[src/rtl/instr_fetch.sv]
// instr_fetch: PC generator, single-outstanding instruction-memory requester and
// 2-entry instruction buffer feeding decode through a valid/ready handshake.
// Optional feature: define INSTR_FETCH_PREDECODE_EN to add registered predecode
// outputs (pd_opcode, pd_rs, pd_rt, pd_rd) carried with each buffered word.
module instr_fetch #(
  parameter logic [31:0] RESET_PC = 32'h0000_0000
) (
  input  logic        clk,
  input  logic        rst_n,
  output logic        imem_req,
  output logic [31:0] imem_addr,
  input  logic        imem_ack,
  input  logic [31:0] imem_rdata,
  input  logic        redirect_valid,
  input  logic [31:0] redirect_pc,
  output logic [31:0] instr,
  output logic        instr_valid,
  input  logic        instr_ready,
  output logic [31:0] instr_pc
`ifdef INSTR_FETCH_PREDECODE_EN
  ,
  output logic [5:0]  pd_opcode,
  output logic [3:0]  pd_rs,
  output logic [3:0]  pd_rt,
  output logic [3:0]  pd_rd
`endif
);

  localparam int unsigned XLEN  = 32;
  localparam int unsigned DEPTH = 2;
  localparam int unsigned CNT_W = 2;
  localparam logic [CNT_W-1:0] CNT_FULL   = CNT_W'(DEPTH);
  localparam logic [XLEN-1:0]  WORD_BYTES = XLEN'(4);
  localparam logic [XLEN-1:0]  ALIGN_MASK = ~XLEN'(3);

  typedef enum logic [1:0] {
    S_IDLE = 2'd0,
    S_REQ  = 2'd1,
    S_DROP = 2'd2
  } state_t;

  // One buffered instruction: the word, its PC and (optionally) predecoded fields.
  typedef struct packed {
    logic [XLEN-1:0] data;
    logic [XLEN-1:0] pc;
`ifdef INSTR_FETCH_PREDECODE_EN
    logic [5:0]      opcode;
    logic [3:0]      rs;
    logic [3:0]      rt;
    logic [3:0]      rd;
`endif
  } entry_t;

  state_t            r_state;
  state_t            w_state_nxt;
  logic [XLEN-1:0]   r_pc;
  logic [XLEN-1:0]   w_pc_nxt;
  logic [XLEN-1:0]   r_addr;
  logic [XLEN-1:0]   w_addr_nxt;
  logic              r_req;
  logic              w_req_nxt;
  logic              w_push;
  logic              w_pop;
  logic [XLEN-1:0]   w_redir_pc;

  entry_t            r_head;
  entry_t            r_tail;
  entry_t            w_head_nxt;
  entry_t            w_tail_nxt;
  entry_t            w_new;
  logic [CNT_W-1:0]  r_count;
  logic [CNT_W-1:0]  w_count_nxt;
  logic              r_valid;
  logic              w_valid_nxt;

  // Build a buffer entry from a returned word and the address it was fetched from.
  function automatic entry_t mk_entry(input logic [XLEN-1:0] data,
                                      input logic [XLEN-1:0] pc);
    entry_t e;
    e      = '0;
    e.data = data;
    e.pc   = pc;
`ifdef INSTR_FETCH_PREDECODE_EN
    e.opcode = data[31:26];
    e.rs     = data[25:22];
    e.rt     = data[21:18];
    e.rd     = data[17:14];
`endif
    return e;
  endfunction

  // Redirect targets are forced to word alignment.
  assign w_redir_pc = redirect_pc & ALIGN_MASK;
  assign w_pop      = r_valid & instr_ready;
  assign w_new      = mk_entry(imem_rdata, r_addr);

  // FSM state register.
  always_ff @(posedge clk or negedge rst_n) begin
    if (!rst_n) begin
      r_state <= S_IDLE;
    end else begin
      r_state <= w_state_nxt;
    end
  end

  // Next state, next PC/request address, and the push decision for returned data.
  always_comb begin
    w_state_nxt = r_state;
    w_pc_nxt    = r_pc;
    w_addr_nxt  = r_addr;
    w_push      = 1'b0;
    case (r_state)
      S_IDLE: begin
        if (redirect_valid) begin
          w_pc_nxt = w_redir_pc;
        end
        // Start a request only while there is room for its word in the buffer.
        if (r_count != CNT_FULL) begin
          w_state_nxt = S_REQ;
          w_addr_nxt  = redirect_valid ? w_redir_pc : r_pc;
        end
      end
      S_REQ: begin
        if (redirect_valid) begin
          // The in-flight word belongs to the old path; drop it when it returns.
          w_pc_nxt    = w_redir_pc;
          w_state_nxt = imem_ack ? S_IDLE : S_DROP;
        end else if (imem_ack) begin
          w_push      = 1'b1;
          w_pc_nxt    = r_addr + WORD_BYTES;
          w_state_nxt = S_IDLE;
        end
      end
      S_DROP: begin
        if (redirect_valid) begin
          w_pc_nxt = w_redir_pc;
        end
        if (imem_ack) begin
          w_state_nxt = S_IDLE;
        end
      end
      default: begin
        w_state_nxt = S_IDLE;
      end
    endcase
  end

  assign w_req_nxt = (w_state_nxt != S_IDLE);

  // Buffer update: redirect flushes; otherwise push/pop on a 2-deep shift queue.
  always_comb begin
    w_head_nxt  = r_head;
    w_tail_nxt  = r_tail;
    w_count_nxt = r_count;
    if (redirect_valid) begin
      w_head_nxt  = '0;
      w_tail_nxt  = '0;
      w_count_nxt = '0;
    end else begin
      case ({w_push, w_pop})
        2'b10: begin
          if (r_count == '0) begin
            w_head_nxt = w_new;
          end else begin
            w_tail_nxt = w_new;
          end
          w_count_nxt = r_count + CNT_W'(1);
        end
        2'b01: begin
          w_head_nxt  = r_tail;
          w_tail_nxt  = '0;
          w_count_nxt = r_count - CNT_W'(1);
        end
        2'b11: begin
          if (r_count == CNT_W'(1)) begin
            w_head_nxt = w_new;
          end else begin
            w_head_nxt = r_tail;
            w_tail_nxt = w_new;
          end
        end
        default: begin
        end
      endcase
    end
  end

  assign w_valid_nxt = (w_count_nxt != '0);

  // Datapath registers: PC, request outputs and instruction buffer.
  always_ff @(posedge clk or negedge rst_n) begin
    if (!rst_n) begin
      r_pc    <= RESET_PC;
      r_addr  <= RESET_PC;
      r_req   <= 1'b0;
      r_head  <= '0;
      r_tail  <= '0;
      r_count <= '0;
      r_valid <= 1'b0;
    end else begin
      r_pc    <= w_pc_nxt;
      r_addr  <= w_addr_nxt;
      r_req   <= w_req_nxt;
      r_head  <= w_head_nxt;
      r_tail  <= w_tail_nxt;
      r_count <= w_count_nxt;
      r_valid <= w_valid_nxt;
    end
  end

  assign imem_req    = r_req;
  assign imem_addr   = r_addr;
  assign instr       = r_head.data;
  assign instr_pc    = r_head.pc;
  assign instr_valid = r_valid;

`ifdef INSTR_FETCH_PREDECODE_EN
  assign pd_opcode = r_head.opcode;
  assign pd_rs     = r_head.rs;
  assign pd_rt     = r_head.rt;
  assign pd_rd     = r_head.rd;
`endif

endmodule

[config.mk]
export PLATFORM = ihp-sg13g2
export DESIGN_NAME = instr_fetch
export DESIGN_NICKNAME = d
export VERILOG_FILES = /design/src/rtl/instr_fetch.sv
export SDC_FILE = /design/constraint.sdc
export NUM_CORES = 1
export LEC_CHECK = 0
export ABC_AREA = 0
export ABC_CLOCK_PERIOD_IN_PS = 1500
export BUFFER_PORTS_ARGS = -buffer_cell sg13g2_buf_2
export CAP_MARGIN = 0
export CELL_PAD_IN_SITES_DETAIL_PLACEMENT = 0
export CELL_PAD_IN_SITES_GLOBAL_PLACEMENT = 2
export CORE_ASPECT_RATIO = 1.75
export CORE_UTILIZATION = 39
export CTS_BUF_LIST = sg13g2_buf_8
export CTS_CLUSTER_SIZE = 8
export DETAILED_ROUTE_END_ITERATION = 10
export PLACE_DENSITY = 0.82
export SETUP_SLACK_MARGIN = 0.02
export SYNTH_ARGS = -nofsm -noshare
export SYNTH_HDL_FRONTEND = slang
export SYNTH_SLANG_ARGS = --single-unit
export TNS_END_PERCENT = 5
[constraint.sdc]
create_clock -name clk -period 1.5 [get_ports clk]
set_input_delay 0.15 -clock clk [delete_from_list [all_inputs] [get_ports clk]]
set_output_delay 0.15 -clock clk [all_outputs]
set_load 0.005 [all_outputs]
==> flow_results.org, run 1 <==
** Status
- Result of the run :: complete, but fails checks
- The final reports fail on max-fanout violations.

** Min path
- Worst Hold End :: r_pc[2]$_DFFE_PN0P_
- Hold_sp :: redirect_pc[2]
- The tightest min-delay check is of the primary input to register type.
- The worst hold path passes through 3 cells.

** STA
- Max Clock Skew :: 0.01029 ns
- The number of pins with negative max-slew slack in the final report came to 0.
- For this run, the top clock speed supported by timing is between 700 and 800 MHz.
- The number of max-fanout violations in the final report came to 1.
- Measured slew at the worst slew-check pin :: between 0.4 and 0.5 ns
- Setup slack on the critical path of the routed design comes to 0.1077 ns.
- Setup repair after global routing could not meet its margin everywhere.
- Final period util :: 92.82%
- Final Hold Vio Count :: 0
- Post-layout minimum cycle time :: between 1 and 1.5 ns
- Max transition margin :: 83.27%
- Setup violation total in the final timing report :: 0

** Clock network
- TritonCTS created 49 clock buffers.
- H-tree level count :: 5
- # Post-CTS Setup Buffers :: 0
- CTS placed an instance of buf_8 at the clock tree root.
- TritonCTS built the clock tree.
- Buffer depth of the longest clock path :: 3
- Sinks on the clock net :: 198
- Clock latency on the worst-skew pair, taken at its later pin, is ~0.32 ns.
- After clock tree synthesis, the clock-pin slew on the worst setup and hold paths is about 0.03 ns.

** Placement
- Number of I/O port buffers :: between 150 and 200
- Routability-driven placement finished with a final weighted congestion of a little over 0.5.
- Post-detail-place hpwl :: approximately 31 mm
- Setup slack at placement :: -0.01420 ns
- Post-Place Cell Area :: 0.02023 mm2

** Logic synthesis
- Counting distinct cell types in the post-synthesis netlist gives 30.
- After synthesis, flip-flops and latches occupy a little over half of the total area.
- Post-synthesis cell count :: about 1000
- Area fraction of the dominant cell type after synthesis :: 54.05%
- Ranking of synthesized cells by area :: dfrbpq_1, o21ai_1, mux2_1
- Netlist Area Pre-Place :: approximately 0.018 mm2
- Number of nets produced by synthesis :: 1089
- For this run, the number of Yosys warnings is 1.
- Synthesized flop and latch total :: roughly 200
- Of all cell types, the one taking the most synthesized area is dfrbpq_1.
- Avg Inst Size Synth :: around 18 um2

** Floorplanning
- The design received a total of 0 well taps at floorplan.
- Die outline area :: 0.06285 mm2
- Chip width :: ~200 um
- around 170 I/O pins were placed.
- Number of rows created at floorplan :: 74
- Starting Density :: 39.66%
- The die is around 320 um tall.
- Core area :: 0.04525 mm2

** Finish
- Number of nets in the layout :: between 1000 and 1500
- Post-route standard cell area excluding fillers :: between 0.02 and 0.025 mm2
- Area delta synth->final :: 22.62%
- Post-route core utilization :: about half
- Share of cells above drive strength 1 :: 21.18%
- The repair_antennas step left the layout with diodes totalling 0.

** Drt
- After the first detailed-routing iteration, the DRC count stood at roughly 340.
- Antenna viol nets, final :: 0
- Drt total wl :: 40.08 mm
- Detail-routed net length per standard cell :: just under 30 um
- Per-cell via count in the routed design :: a little under 6
- Remaining design rule violation count :: 0
- The pre-antenna-repair detailed-routing pass consisted of 4 iterations.
- Summing over every cut layer, the via total after detailed routing is around 8100.

** Power
- Summing internal, switching and leakage power gives roughly 19 mW.
- The clock network is responsible for about a fifth of the overall power.
- In this run the power density over the cells is around 850 mW/mm2.
- The analysis attributes to cell leakage a power of ~1600 nW.
- The internal power of the cells totals between 10 and 15 mW.
- Sequential cells account for ~54% of the total power.
- Summed over all nets, the switching power comes to 4.643 mW.
- Worst supply voltage drop on vdd :: 11.31 mV
- Switching Fraction :: between 20 and 25%
- Part of the total power dissipated in combinational logic :: between 20% and 30%

** Worst setup path
- Type of origin of the critical path :: register
- Critical register-to-register path startpoint :: imem_addr[13]$_DFFE_PN0P_
- Cell repeated most along the worst path :: nand4_1
- For this design, the slowest cell found on the critical path is nand4_1.
- Buf+Inv Stages, Crit Path :: 1
- Worst-path cell chain :: nand4_1, nor4_2, nand4_1, buf_1, or4_1, nand4_1
- STA puts the critical path data required time at between 1.5 and 2 ns.
- The critical path is of the register to register type.
- For this run, the slowest stage of the critical path takes 0.30 ns.
- Along the worst path, the maximum fanout reaches 5.
- Setup crit end kind :: register
- Top cell family by delay on the critical path :: simple AND/OR/NAND/NOR gates
- STA puts the critical path data arrival time at 1.59 ns.
- Worst flop-to-flop path endpoint :: r_pc[31]$_DFFE_PN0P_
- For the worst flop-to-flop path, the logic depth is 6.
- Reg-to-reg setup timing slack :: about 0.11 ns

** Global route
- Antenna violations before repair :: 0
- Entering global routing, the biggest net connects 17 pins.
- Summed over all layers, the global routing overflow is 0.
- The via count of the first global-routing pass came to approximately 8500.
- The first global-routing pass estimated 61.36 mm of wire.
- Across every metal layer, demand over resource in global routing totals ~8.5%.

** Job
- Max-cap violations in this run came to 0.
-- registers in the layout, indices dropped and copies added, names as in the netlist --
signal / flops
r_tail: 64
imem_addr: 32
instr: 32
instr_pc: 32
r_pc: 32
r_count: 2
r_state: 2
imem_req: 1
instr_valid: 1
-- kinds of logic after synthesis --
| family | Yosys count | share of synthesized area, % |
|---|---|---|
| AND/OR/NAND/NOR | 287 | 14.27 |
| AO/OA/AOI/OAI | 274 | 15.45 |
| flip-flops | 198 | 54.05 |
| buffers and inverters | 171 | 7.623 |
| multiplexers | 66 | 6.673 |
| XOR/XNOR | 24 | 1.941 |
-- layout by cell type (no fill, tap or decap), types with 2 or more instances in the layout --
cell             n
or2_1            2
a221oi_1         2
nor2b_1          4
xnor2_1          8
mux2_1          66
dlygate4sd3_1   32
xor2_1          16
nand4_1         10
nand3_1         82
nand2b_1        14
nor2_2           2
or4_1            2
nand2_1         49
nor2_1          13
a21o_1          67
buf_4           11
buf_2          200
nor4_2           3
and2_1          96
a21oi_2          2
nor3_1           6
buf_8           67
dfrbpq_1       197
inv_1           79
buf_1          122
o21ai_1        134
a21oi_1         51
a22oi_1         18
-- worst register-to-register path: stages (launching register included) --
cell and delay, ns:
dfrbpq_1 0.18, nand4_1 0.30, nor4_2 0.27, nand4_1 0.14, buf_1 0.14, or4_1 0.20, nand4_1 0.04
-- per-stage QoR --
step	setup TNS, ns	hold slack, ns	instances
after floorplan	0	0.2470	1020
after global placement	0	0.2853	1273
after detailed placement	-0.01577	0.2885	1273
after CTS	0	0.008391	1360
after global routing	-0.03301	0.003417	1360
final	0	0.03538	1360
-- area by class of cell --
cell class              instances  area, um2
repair buffers                383       3807
multi-input cells             651       6911
flip-flops and latches        198       9702
clock inverters                 6      32.66
fillers                      2641      23240
clock buffers                  49       1156
inverters                      73      397.4
-- repair_timing --
| item | 4_1_cts | 5_1_grt |
|---|---|---|
| setup endpoints to repair | 17 | 120 |
| hold endpoints to repair | 32 | 0 |
| pin swaps | 0 | 0 |
| hold buffers | 32 | 0 |
| gates resized for setup | 1 | 15 |
-- how the worst max path moves through the flow --
stage                                    from                  endpoint  slack (ns)  depth (start not counted)
floorplan            imem_addr[8]$_DFFE_PN0P_      r_pc[31]$_DFFE_PN0P_        0.24                          7
global placement         r_state[0]$_DFF_PN0_      r_pc[22]$_DFFE_PN0P_        0.02                          7
detailed placement                   imem_ack    r_tail[38]$_DFFE_PN0P_       -0.01                          8
CTS                      r_state[0]$_DFF_PN0_      r_pc[18]$_DFFE_PN0P_      0.0007                          7
global route             r_count[0]$_DFF_PN0_  instr_pc[22]$_DFFE_PN0P_      -0.009                          7
finish              imem_addr[13]$_DFFE_PN0P_      r_pc[31]$_DFFE_PN0P_        0.11                          6
-- routing by layer --
metal	track usage (%)	part of all wire [%]	wire, um
Metal2	22.52	56	22550
Metal3	12.61	42	16810
Metal4	0.06249	1.8	721
Metal5	0	0	0
-- power by group through the flow --
stage	registers, mW	logic (mW)	clock network (mW)
CTS	10.1	4.82	3.98
detailed placement	10.2	4.74	0
global route	10.2	5.33	4.22
floorplan	9.99	2.88	0
global placement	10.1	4.69	0
finish	10.1	4.78	3.92
-- synth_stat cells --
master and n:
o21ai_1 134, nor4_2 2, xor2_1 16, or2_1 2, nor2_1 14, mux2_1 66
xnor2_1 8, nor3_1 7, buf_8 10, buf_2 33, buf_1 50, inv_1 73
and3_1 1, buf_4 5, nand2b_2 1, or4_1 2, dfrbpq_1 198, nand2_1 49
nand4_1 10, a21oi_1 53, nor2b_1 4, and2_1 96, nor4_1 1, nand3_1 82
a21o_1 67, nand3b_1 1, a221oi_1 2, nor2_2 1, a22oi_1 18, nand2b_1 14
(Power assumes the default switching activity.)
==> run 2: changes to the inputs <==
Settings changed: ABC_AREA 0 to 1, CORE_UTILIZATION 39 to 37.
==> flow_results.org, run 2 <==
** Status
- The run finished, with violations left.
- The final reports fail on max-fanout violations, negative setup slack.

** Power
- The share of total power consumed by net switching is 27.55% (+2.8 points).
- Worst supply voltage drop on vdd :: 40.18 mV (+260%)
- The total leakage power is 1638 nW (+2.8%).
- The sequential share of power is 52.1% (-1.6 points).
- The relative contribution of combinational cells to total power was 29.0% (+3.6 points).
- The clock network fraction of design power came to 18.9% (-1.9 points).
- The net load switching power is 5.683 mW (+22%).
- Internal power component :: 14.94 mW (+5.6%)
- Power Density :: 924.1 mW/mm2 (+8.2%)

** Clock network
- The number of levels in the clock H-tree was 5 (unchanged).
- The number of buffers added by the clock tree synthesis step was 49 (unchanged).
- CTS tree :: done
- Sinks on the clock net :: 198 (unchanged)
- The clock edge transition at the registers on the reported setup and hold paths is 0.03 ns (about the same).
- The clock network latency to the later pin of the worst-skew pair was 0.32 ns (about the same).
- Root Buffer :: buf_8
- Buffer depth of the longest clock path :: 3 (unchanged)

** Global route
- The routing usage on Metal2 was 21.49% (-1.0 points).
- The via count of the first global-routing pass came to 9319 (+9.4%).
- Global-route layer with the greatest usage :: Metal2
- The overall fraction of global-route tracks in use is 8.410% (-0.14 points).
- Antenna violations before repair :: 0 (unchanged)
- First-pass GRT wire length :: 62.39 mm (+1.7%)
- Metal3 routing resource usage after global routing :: 12.89% (+0.28 points)
- The global-route track usage on Metal4 is 0.06090% (-0.0016 points).
- Largest net degree at the start of global routing :: 17 (unchanged)
- Gr ovfl total :: 0 (unchanged)

** Logic synthesis
- The post-synthesis sequential area ratio came to 55.37% (+1.3 points).
- Yosys attributes the largest share of cell area to dfrbpq_1, o21ai_1, inv_1.
- Post-synthesis cell count :: 1162 (+14%)
- The count of different cell masters after synthesis was 26 (-13%).
- Yosys warnings :: 1 (unchanged)
- Count leader, synth :: o21ai_1
- The mean post-synth cell area came to 15.08 um2 (-14%).
- The biggest area contributor in the post-synthesis netlist is dfrbpq_1.
- Number of nets produced by synthesis :: 1231 (+13%)
- In the synthesized netlist the dominant register cell turns out to be dfrbpq_1.
- In the synthesized netlist, the cells that appear most often are o21ai_1, inv_1, dfrbpq_1.
- Synthesized flop and latch total :: 198 (unchanged)
- The proportion of netlist area held by the largest area contributor came to 55.37% (+1.3 points).
- Netlist Area Pre-Place :: 0.01752 mm2 (-2.4%)

** Drt
- The detailed-routing wirelength on Metal2 was 22.50 mm (-0.23%).
- Antenna viol nets, final :: 0 (unchanged)
- Metal3 routed WL :: 16.74 mm (-0.41%)
- 1st-iter DRT viols :: 333 (-0.60%)
- The number of iterations in the first detailed-routing pass came to 5 (+1).
- The Metal4 wire length came to 635 um (-12%).
- The total via count after detailed routing is 8858 (+10%).
- The average vias per placed instance came to 5.642 (-4.7%).
- Drt total wl :: 39.88 mm (-0.49%)
- Detail-routed net length per standard cell :: 25.40 um (-14%)
- Remaining design rule violation count :: 0 (unchanged)

** STA
- Minimum setup slack in the final design :: -0.7105 ns (-0.8182 ns)
- The minimum clock period after layout is 2.210 ns (+0.8182 ns).
- Measured slew at the worst slew-check pin :: 0.2839 ns (-0.1355 ns)
- RSZ-0062 raised after global routing :: true
- Number of max-fanout violations in the final report :: 1 (unchanged)
- The ratio of final minimum period to clock period is 147.4% (+55 points).
- The worst slew slack as a fraction of its limit came to 88.68% (+5.4 points).
- The number of pins with negative max-slew slack in the final report was 0 (unchanged).
- The count of final hold-check violations came to 0 (unchanged).
- Max Clock Skew :: 0.005625 ns (-0.004669 ns)
- Setup violation total in the final timing report :: 16 (+16)
- The peak clock frequency supported by timing came to 452.4 MHz (-37%).

** Worst setup path
- Type of origin of the critical path :: register
- The critical path buffer and inverter count came to 7 (+6).
- Top cell family by delay on the critical path :: simple AND/OR/NAND/NOR gates
- First element of the critical path :: imem_addr[2]$_DFFE_PN0P_
- The worst reg-to-reg setup slack is -0.71 ns (-0.82 ns).
- The worst register-to-register path begins at imem_addr[2]$_DFFE_PN0P_.
- The critical path is of the register to register type.
- Slowest-stage cell, CP :: dfrbpq_2
- The required time at the endpoint of the critical path came to 1.69 ns (about the same).
- Worst-path cell chain :: nand2_2, nor3_2, nand4_1, nor3_2, nand4_1, nor3_2, nand4_1, buf_4, nor3_2, nand3_1, nor3_2, buf_1, buf_1, buf_1, buf_1, buf_1, inv_2, nand2_2, nand3_1, a22oi_1
- The highest cell delay on the worst timing path was 0.19 ns (-0.11 ns).
- The arrival time at the worst endpoint was 2.40 ns (+0.81 ns).
- The peak fanout along the critical path is 3 (-2).
- The worst setup path is captured at a register.

** Finish
- Register area :: 0.009703 mm2 (about the same)
- Highest-count cells in the layout ignoring fill and taps :: o21ai_1, inv_1, buf_2, dfrbpq_1, buf_1
- The number of inserted filler cells in the final layout was 2823 (+6.9%).
- The share of final-layout standard cells stronger than drive strength 1 came to 20.45% (-0.73 points).
- Post-route core utilization :: 47.96% (-0.67 points)
- The final instance count without filler cells came to 1570 (+15%).
- The number of nets at the end of the flow came to 1635 (+15%).
- Register with the most flip-flops :: r_tail
- Area delta synth->final :: 27.40%
- Area occupied by multi-input gates :: 0.006080 mm2 (-12%)
- The flip-flop count of the largest register after layout was 64 (unchanged).
- The final antenna diode count came to 0 (unchanged).
- The library cell used most frequently in the layout, excluding fill and tap cells, is o21ai_1.

** Placement
- Number of placed instances, taps included :: 1471 (+16%)
- Number of I/O port buffers :: 164 (unchanged)
- Post-detail-place hpwl :: 30.84 mm (+1.0%)
- Routability congestion estimate :: 0.4917 (-4.1%)

** Floorplanning
- The number of well-tap cells placed is 0 (unchanged).
- Core area :: 0.04654 mm2 (+2.9%)
- The area of the die is 0.06441 mm2 (+2.5%).
- Height of the die :: 322.9 um (+1.3%)
- Number of rows created at floorplan :: 75 (+1.4%)
- The x dimension of the die was 199.5 um (+1.2%).
- Number of I/O pins :: 167 (unchanged)
- Starting Density :: 37.65% (-2.0 points)

** Job
- Max-capacitance violation count :: 0 (unchanged)

** Min path
- Worst Hold Class :: primary input to register
- In this run the most critical hold path is launched from imem_rdata[19].
[run 2: cell types whose count changed after synthesis, moves of 32 or more]
cell     change
nand2_1     +54
and2_1      -96
mux2_1      -66
a21oi_1     +50
nor2_1      +36
a21o_1      -65
buf_2       -32
inv_1      +141
o21ai_1     +96
[run 2: repair_timing]
item,4_1_cts,5_1_grt
hold buffers,23,6
hold endpoints to repair,23,6
setup buffers,37,11
pin swaps,0,7
endpoints found under the setup margin,113,151
resized for setup,11,48
[run 2: per-layer routing]
layer | vias up | share of wire [%]
Metal1 | 4791 | -
Metal3 | 95 | 42
Metal5 | - | 0.020
Metal4 | 4 | 1.6
Metal2 | 3968 | 56
[run 2: cells by family after synthesis]
kind of cell / count (synthesis) / synth area share [%]
simple gates: 302 / 14.90
flops: 198 / 55.37
compound gates: 365 / 19.27
xor+xnor: 1 / 0.08286
buf+inv: 296 / 10.38
[run 2: worst paths after layout]
kind | to | cells past startpoint
hold / removal | r_tail[51]$_DFFE_PN0P_ | 3
setup reg to reg | r_pc[25]$_DFFE_PN0P_ | 20
setup / recovery | r_pc[25]$_DFFE_PN0P_ | 20
max in group asynchronous | imem_addr[5]$_DFFE_PN0P_ | 4
min in group asynchronous | instr_pc[21]$_DFFE_PN0P_ | 1
hold reg to reg | r_pc[2]$_DFFE_PN0P_ | 2
[run 2: area by class of cell]
type	count	share of cell area [%]
sequential	198	43.47
multi-input combinational	668	27.24
timing repair buffer	434	18.63
inverter	215	5.332
clock buffer	49	5.178
clock inverter	6	0.1463
[run 2: worst reg2reg max path: stages, from the launching register on]
cell,delay [ns]
dfrbpq_2,0.19
nand2_2,0.06
nor3_2,0.09
nand4_1,0.17
nor3_2,0.13
nand4_1,0.18
nor3_2,0.12
nand4_1,0.11
buf_4,0.11
nor3_2,0.10
nand3_1,0.13
nor3_2,0.13
buf_1,0.10
buf_1,0.06
buf_1,0.06
buf_1,0.06
buf_1,0.07
inv_2,0.03
nand2_2,0.03
nand3_1,0.07
a22oi_1,0.08
[run 2: power groups by stage]
| stage | registers, mW | clock network (mW) | logic [mW] |
|---|---|---|---|
| final | 10.7 | 3.90 | 5.98 |
| after floorplan | 10.7 | 0 | 3.11 |
| after global placement | 10.8 | 0 | 5.84 |
| after CTS | 10.8 | 3.99 | 6.00 |
| after global routing | 10.9 | 4.21 | 6.82 |
| after detailed placement | 10.8 | 0 | 5.88 |
[run 2: per-stage QoR]
| step | area [um2] | setup slack [ns] | hold slack, ns | TNS (ns) | total power, mW |
|---|---|---|---|---|---|
| 5_1_grt | 22320 | -0.9284 | 0.001503 | -10.26 | 21.93 |
| 2_1_floorplan | 17530 | -0.6489 | 0.2470 | -15.93 | 13.86 |
| 6_report | 22320 | -0.7105 | 0.03069 | -6.744 | 20.63 |
| 4_1_cts | 22200 | -0.6259 | 0.002688 | -8.591 | 20.76 |
| 3_5_place_dp | 20330 | -0.6412 | 0.2847 | -8.713 | 16.70 |
| 3_3_place_gp | 20330 | -0.6074 | 0.2832 | -11.35 | 16.61 |
==> run 3: changes to the inputs <==
Settings changed: RECOVER_POWER set to 100.
==> flow_results.org, run 3 (synthesis results as in run 2) <==
** Status
- The flow ran to the end, but the final reports show violations.
- Failing checks :: max-fanout violations, negative setup slack

** Placement
- The count of input and output buffers is 164 (unchanged).
- The worst setup slack before clock tree synthesis was -0.6412 ns (unchanged).
- The HPWL after detailed placement was 30.84 mm (unchanged).
- The cell area after placement is 0.02033 mm2 (unchanged).
- The final weighted congestion in routability-driven placement was 0.4917 (unchanged).

** Drt
- 1st-iter DRT viols :: 377 (+13%)
- The average vias per placed instance came to 5.624 (-0.33%).
- The total via count after detailed routing is 8829 (-0.33%).
- Count of TritonRoute iterations in the first routing pass :: 4 (-1)
- Drt total wl :: 39.79 mm (-0.22%)
- Antenna viol nets, final :: 0 (unchanged)
- The DRC violation count after routing is 0 (unchanged).
- Detail-routed net length per standard cell :: 25.35 um (-0.22%)

** Worst setup path
- Worst EP required :: 1.69 ns (about the same)
- Following the worst setup path forward leads to its endpoint at r_pc[25]$_DFFE_PN0P_.
- Worst flop-to-flop path endpoint :: r_pc[25]$_DFFE_PN0P_
- Type of origin of the critical path :: register
- Traced cell by cell, the critical path runs through nand2_2, nor3_2, nand4_1, nor3_2, nand4_1, nor3_2, nand4_1, buf_4, nor3_2, nand3_1, nor3_2, buf_1, buf_1, buf_1, buf_1, buf_1, inv_2, nand2_2, nand3_1, a22oi_1.
- The highest cell delay on the worst timing path came to 0.19 ns (about the same).
- The worst setup path is captured at a register.
- Arrival time reported for the critical path endpoint :: 2.39 ns (about the same)
- The peak fanout along the critical path came to 3 (unchanged).
- By startpoint and endpoint, the worst setup path is classified as register to register.
- First element of the critical path :: imem_addr[2]$_DFFE_PN0P_
- Top cell family by delay on the critical path :: simple AND/OR/NAND/NOR gates
- The worst register-to-register path begins at imem_addr[2]$_DFFE_PN0P_.
- Reg-to-reg setup timing slack :: -0.70 ns (about the same)
- Slowest-stage cell, CP :: dfrbpq_2
- Buf+Inv Stages, Crit Path :: 7 (unchanged)
- The number of cells on the critical path is 20 (unchanged).
- R2r worst-path depth :: 20 (unchanged)

** Power
- Part of the total power dissipated in combinational logic :: 28.1% (-0.9 points)
- Pwr Total :: 20.34 mW (-1.4%)
- Part of the total power dissipated in the clock network :: 19.2% (+0.3 points)
- Worst supply voltage drop on vdd :: 39.94 mV (-0.59%)
- Internal power component :: 14.68 mW (-1.7%)
- The share of total power consumed by net switching was 27.80% (+0.24 points).
- Power Density :: 923.4 mW/mm2 (about the same)
- The net load switching power is 5.653 mW (-0.52%).
- The total leakage power came to 1637 nW (about the same).
- Seq pwr share :: 52.7% (+0.6 points)

** Clock network
- TritonCTS built the clock tree.
- The clock network latency to the later pin of the worst-skew pair came to 0.32 ns (about the same).
- The clock edge transition at the registers on the reported setup and hold paths came to 0.03 ns (about the same).
- Clock tree synthesis selected as its root buffer the cell buf_8.
- H-tree level count :: 5 (unchanged)
- Buffer depth of the longest clock path :: 3 (unchanged)
- The number of buffers added by the clock tree synthesis step was 49 (unchanged).
- The number of clock sinks came to 198 (unchanged).

** Finish
- Leaving out fill and tap cells, the most frequent cell in the layout is buf_1.
- Post-route standard cell area excluding fillers :: 0.02203 mm2 (-1.3%)
- Ranked by flip-flop count, first place goes to r_tail.
- The area taken by multi-input logic gates is 0.006066 mm2 (-0.24%).
- Highest-count cells in the layout ignoring fill and taps :: buf_1, o21ai_1, inv_1, dfrbpq_1, nand3_1
- Share of cells above drive strength 1 :: 12.93% (-7.5 points)
- The flip-flop count of the largest register after layout was 64 (unchanged).
- From synthesis to final layout, the design area changed by 25.71%.
- The number of inserted filler cells in the final layout came to 2884 (+2.2%).
- The number of nets at the end of the flow is 1635 (unchanged).
- The area occupied by registers came to 0.009703 mm2 (unchanged).
- The final antenna diode count was 0 (unchanged).

** Global route
- The total overflow reported by the global router was 0 (unchanged).
- The global-route wire length before repair is 62.39 mm (unchanged).
- Antenna violations before repair :: 0 (unchanged)
- Via count of the first global-routing pass :: 9319 (unchanged)
- The overall fraction of global-route tracks in use came to 8.410% (unchanged).
- The largest net degree at the start of global routing was 17 (unchanged).

** Floorplanning
- Starting Density :: 37.65% (unchanged)
- Tap cells :: 0 (unchanged)
- Height of the die :: 322.9 um (unchanged)
- Core area :: 0.04654 mm2 (unchanged)
- The x dimension of the die is 199.5 um (unchanged).
- The area of the die is 0.06441 mm2 (unchanged).
- The number of I/O pins is 167 (unchanged).
- The row count was 75 (unchanged).

** Min path
- The startpoint identified for the worst hold timing path is imem_rdata[19].
- The path class of the tightest hold or removal check is primary input to register.

** STA
- The worst setup skew after layout is 0.005440 ns (-0.0001844 ns).
- The peak clock frequency supported by timing is 453.9 MHz (+0.33%).
- Setup violation total in the final timing report :: 75 (+59)
- Minimum setup slack in the final design :: -0.7032 ns (+0.007270 ns)
- Final period util :: 146.9% (-0.48 points)
- The number of pins with negative max-slew slack in the final report was 0 (unchanged).
- The slew at the pin closest to its max-slew limit was 0.2811 ns (-0.002765 ns).
- Fin Setup TNS :: -8.561 ns (-1.817 ns)
- Post-layout minimum cycle time :: 2.203 ns (-0.007270 ns)
- Max transition margin :: 88.79% (+0.11 points)
- Setup repair after global routing could not meet its margin everywhere.
- Number of max-fanout violations in the final report :: 1 (unchanged)
- The count of final hold-check violations was 0 (unchanged).

** Job
- The number of max-capacitance violations reported is 0 (unchanged).
-- run 3: cell types whose count changed in the layout (fill, tap and decap cells not counted) --
cell	before	now
nor2_1	41	43
inv_2	8	7
inv_1	212	213
buf_8	65	61
buf_4	17	14
nand2_1	92	94
buf_2	199	93
buf_1	173	286
nand2_2	13	11
nor2_2	9	7
-- run 3: cell type report --
class	count	area share, %
Clock inverter	6	0.1483
Multi-Input combinational cell	668	27.54
Sequential cell	198	44.06
Inverter	215	5.396
Clock buffer	49	5.248
Timing Repair Buffer	434	17.61
-- run 3: power by group through the flow --
stage | Clock [mW] | Sequential [mW] | Combinational, mW
after global placement | 0 | 10.8 | 5.84
after global routing | 4.21 | 10.9 | 6.55
after detailed placement | 0 | 10.8 | 5.88
after CTS | 3.99 | 10.8 | 6.00
after floorplan | 0 | 10.7 | 3.11
final | 3.90 | 10.7 | 5.71
-- run 3: per-layer routing --
layer / track usage, % / vias up / wire length [um]
Metal1: - / 4794 / -
Metal2: 21.49 / 3949 / 22570
Metal3: 12.89 / 86 / 16710
Metal4: 0.06090 / 0 / 508
Metal5: 0 / - / 0
-- run 3: worst reg2reg max path: stages (launching register included) --
cell	delay, ns
dfrbpq_2	0.19
nand2_2	0.06
nor3_2	0.09
nand4_1	0.17
nor3_2	0.13
nand4_1	0.18
nor3_2	0.12
nand4_1	0.11
buf_4	0.11
nor3_2	0.10
nand3_1	0.13
nor3_2	0.12
buf_1	0.10
buf_1	0.06
buf_1	0.06
buf_1	0.06
buf_1	0.07
inv_2	0.03
nand2_2	0.03
nand3_1	0.08
a22oi_1	0.08
-- run 3: repair_timing --
item / 4_1_cts / 5_1_grt
setup buffers: 37 / 11
resized for setup: 11 / 48
endpoints found under the setup margin: 113 / 151
pin swaps: 0 / 7
endpoints found under the hold margin: 23 / 6
hold buffers: 23 / 6
-- run 3: worst min path at each step --
stage                                to  cells past startpoint
4_1_cts          r_tail[47]$_DFFE_PN0P_                      3
6_report         r_tail[51]$_DFFE_PN0P_                      3
3_5_place_dp        r_pc[2]$_DFFE_PN0P_                      2
3_3_place_gp        r_pc[2]$_DFFE_PN0P_                      2
2_1_floorplan  imem_addr[0]$_DFFE_PN0P_                      0
5_1_grt          r_tail[51]$_DFFE_PN0P_                      3
-- run 3: stage by stage --
stage	hold WS [ns]	util [%]	std cells
floorplan	0.2470	-	1162
global placement	0.2832	43.68	1471
detailed placement	0.2847	43.68	1471
CTS	0.002688	47.69	1586
global route	0.001503	47.33	1570
finish	0.03040	47.33	1570
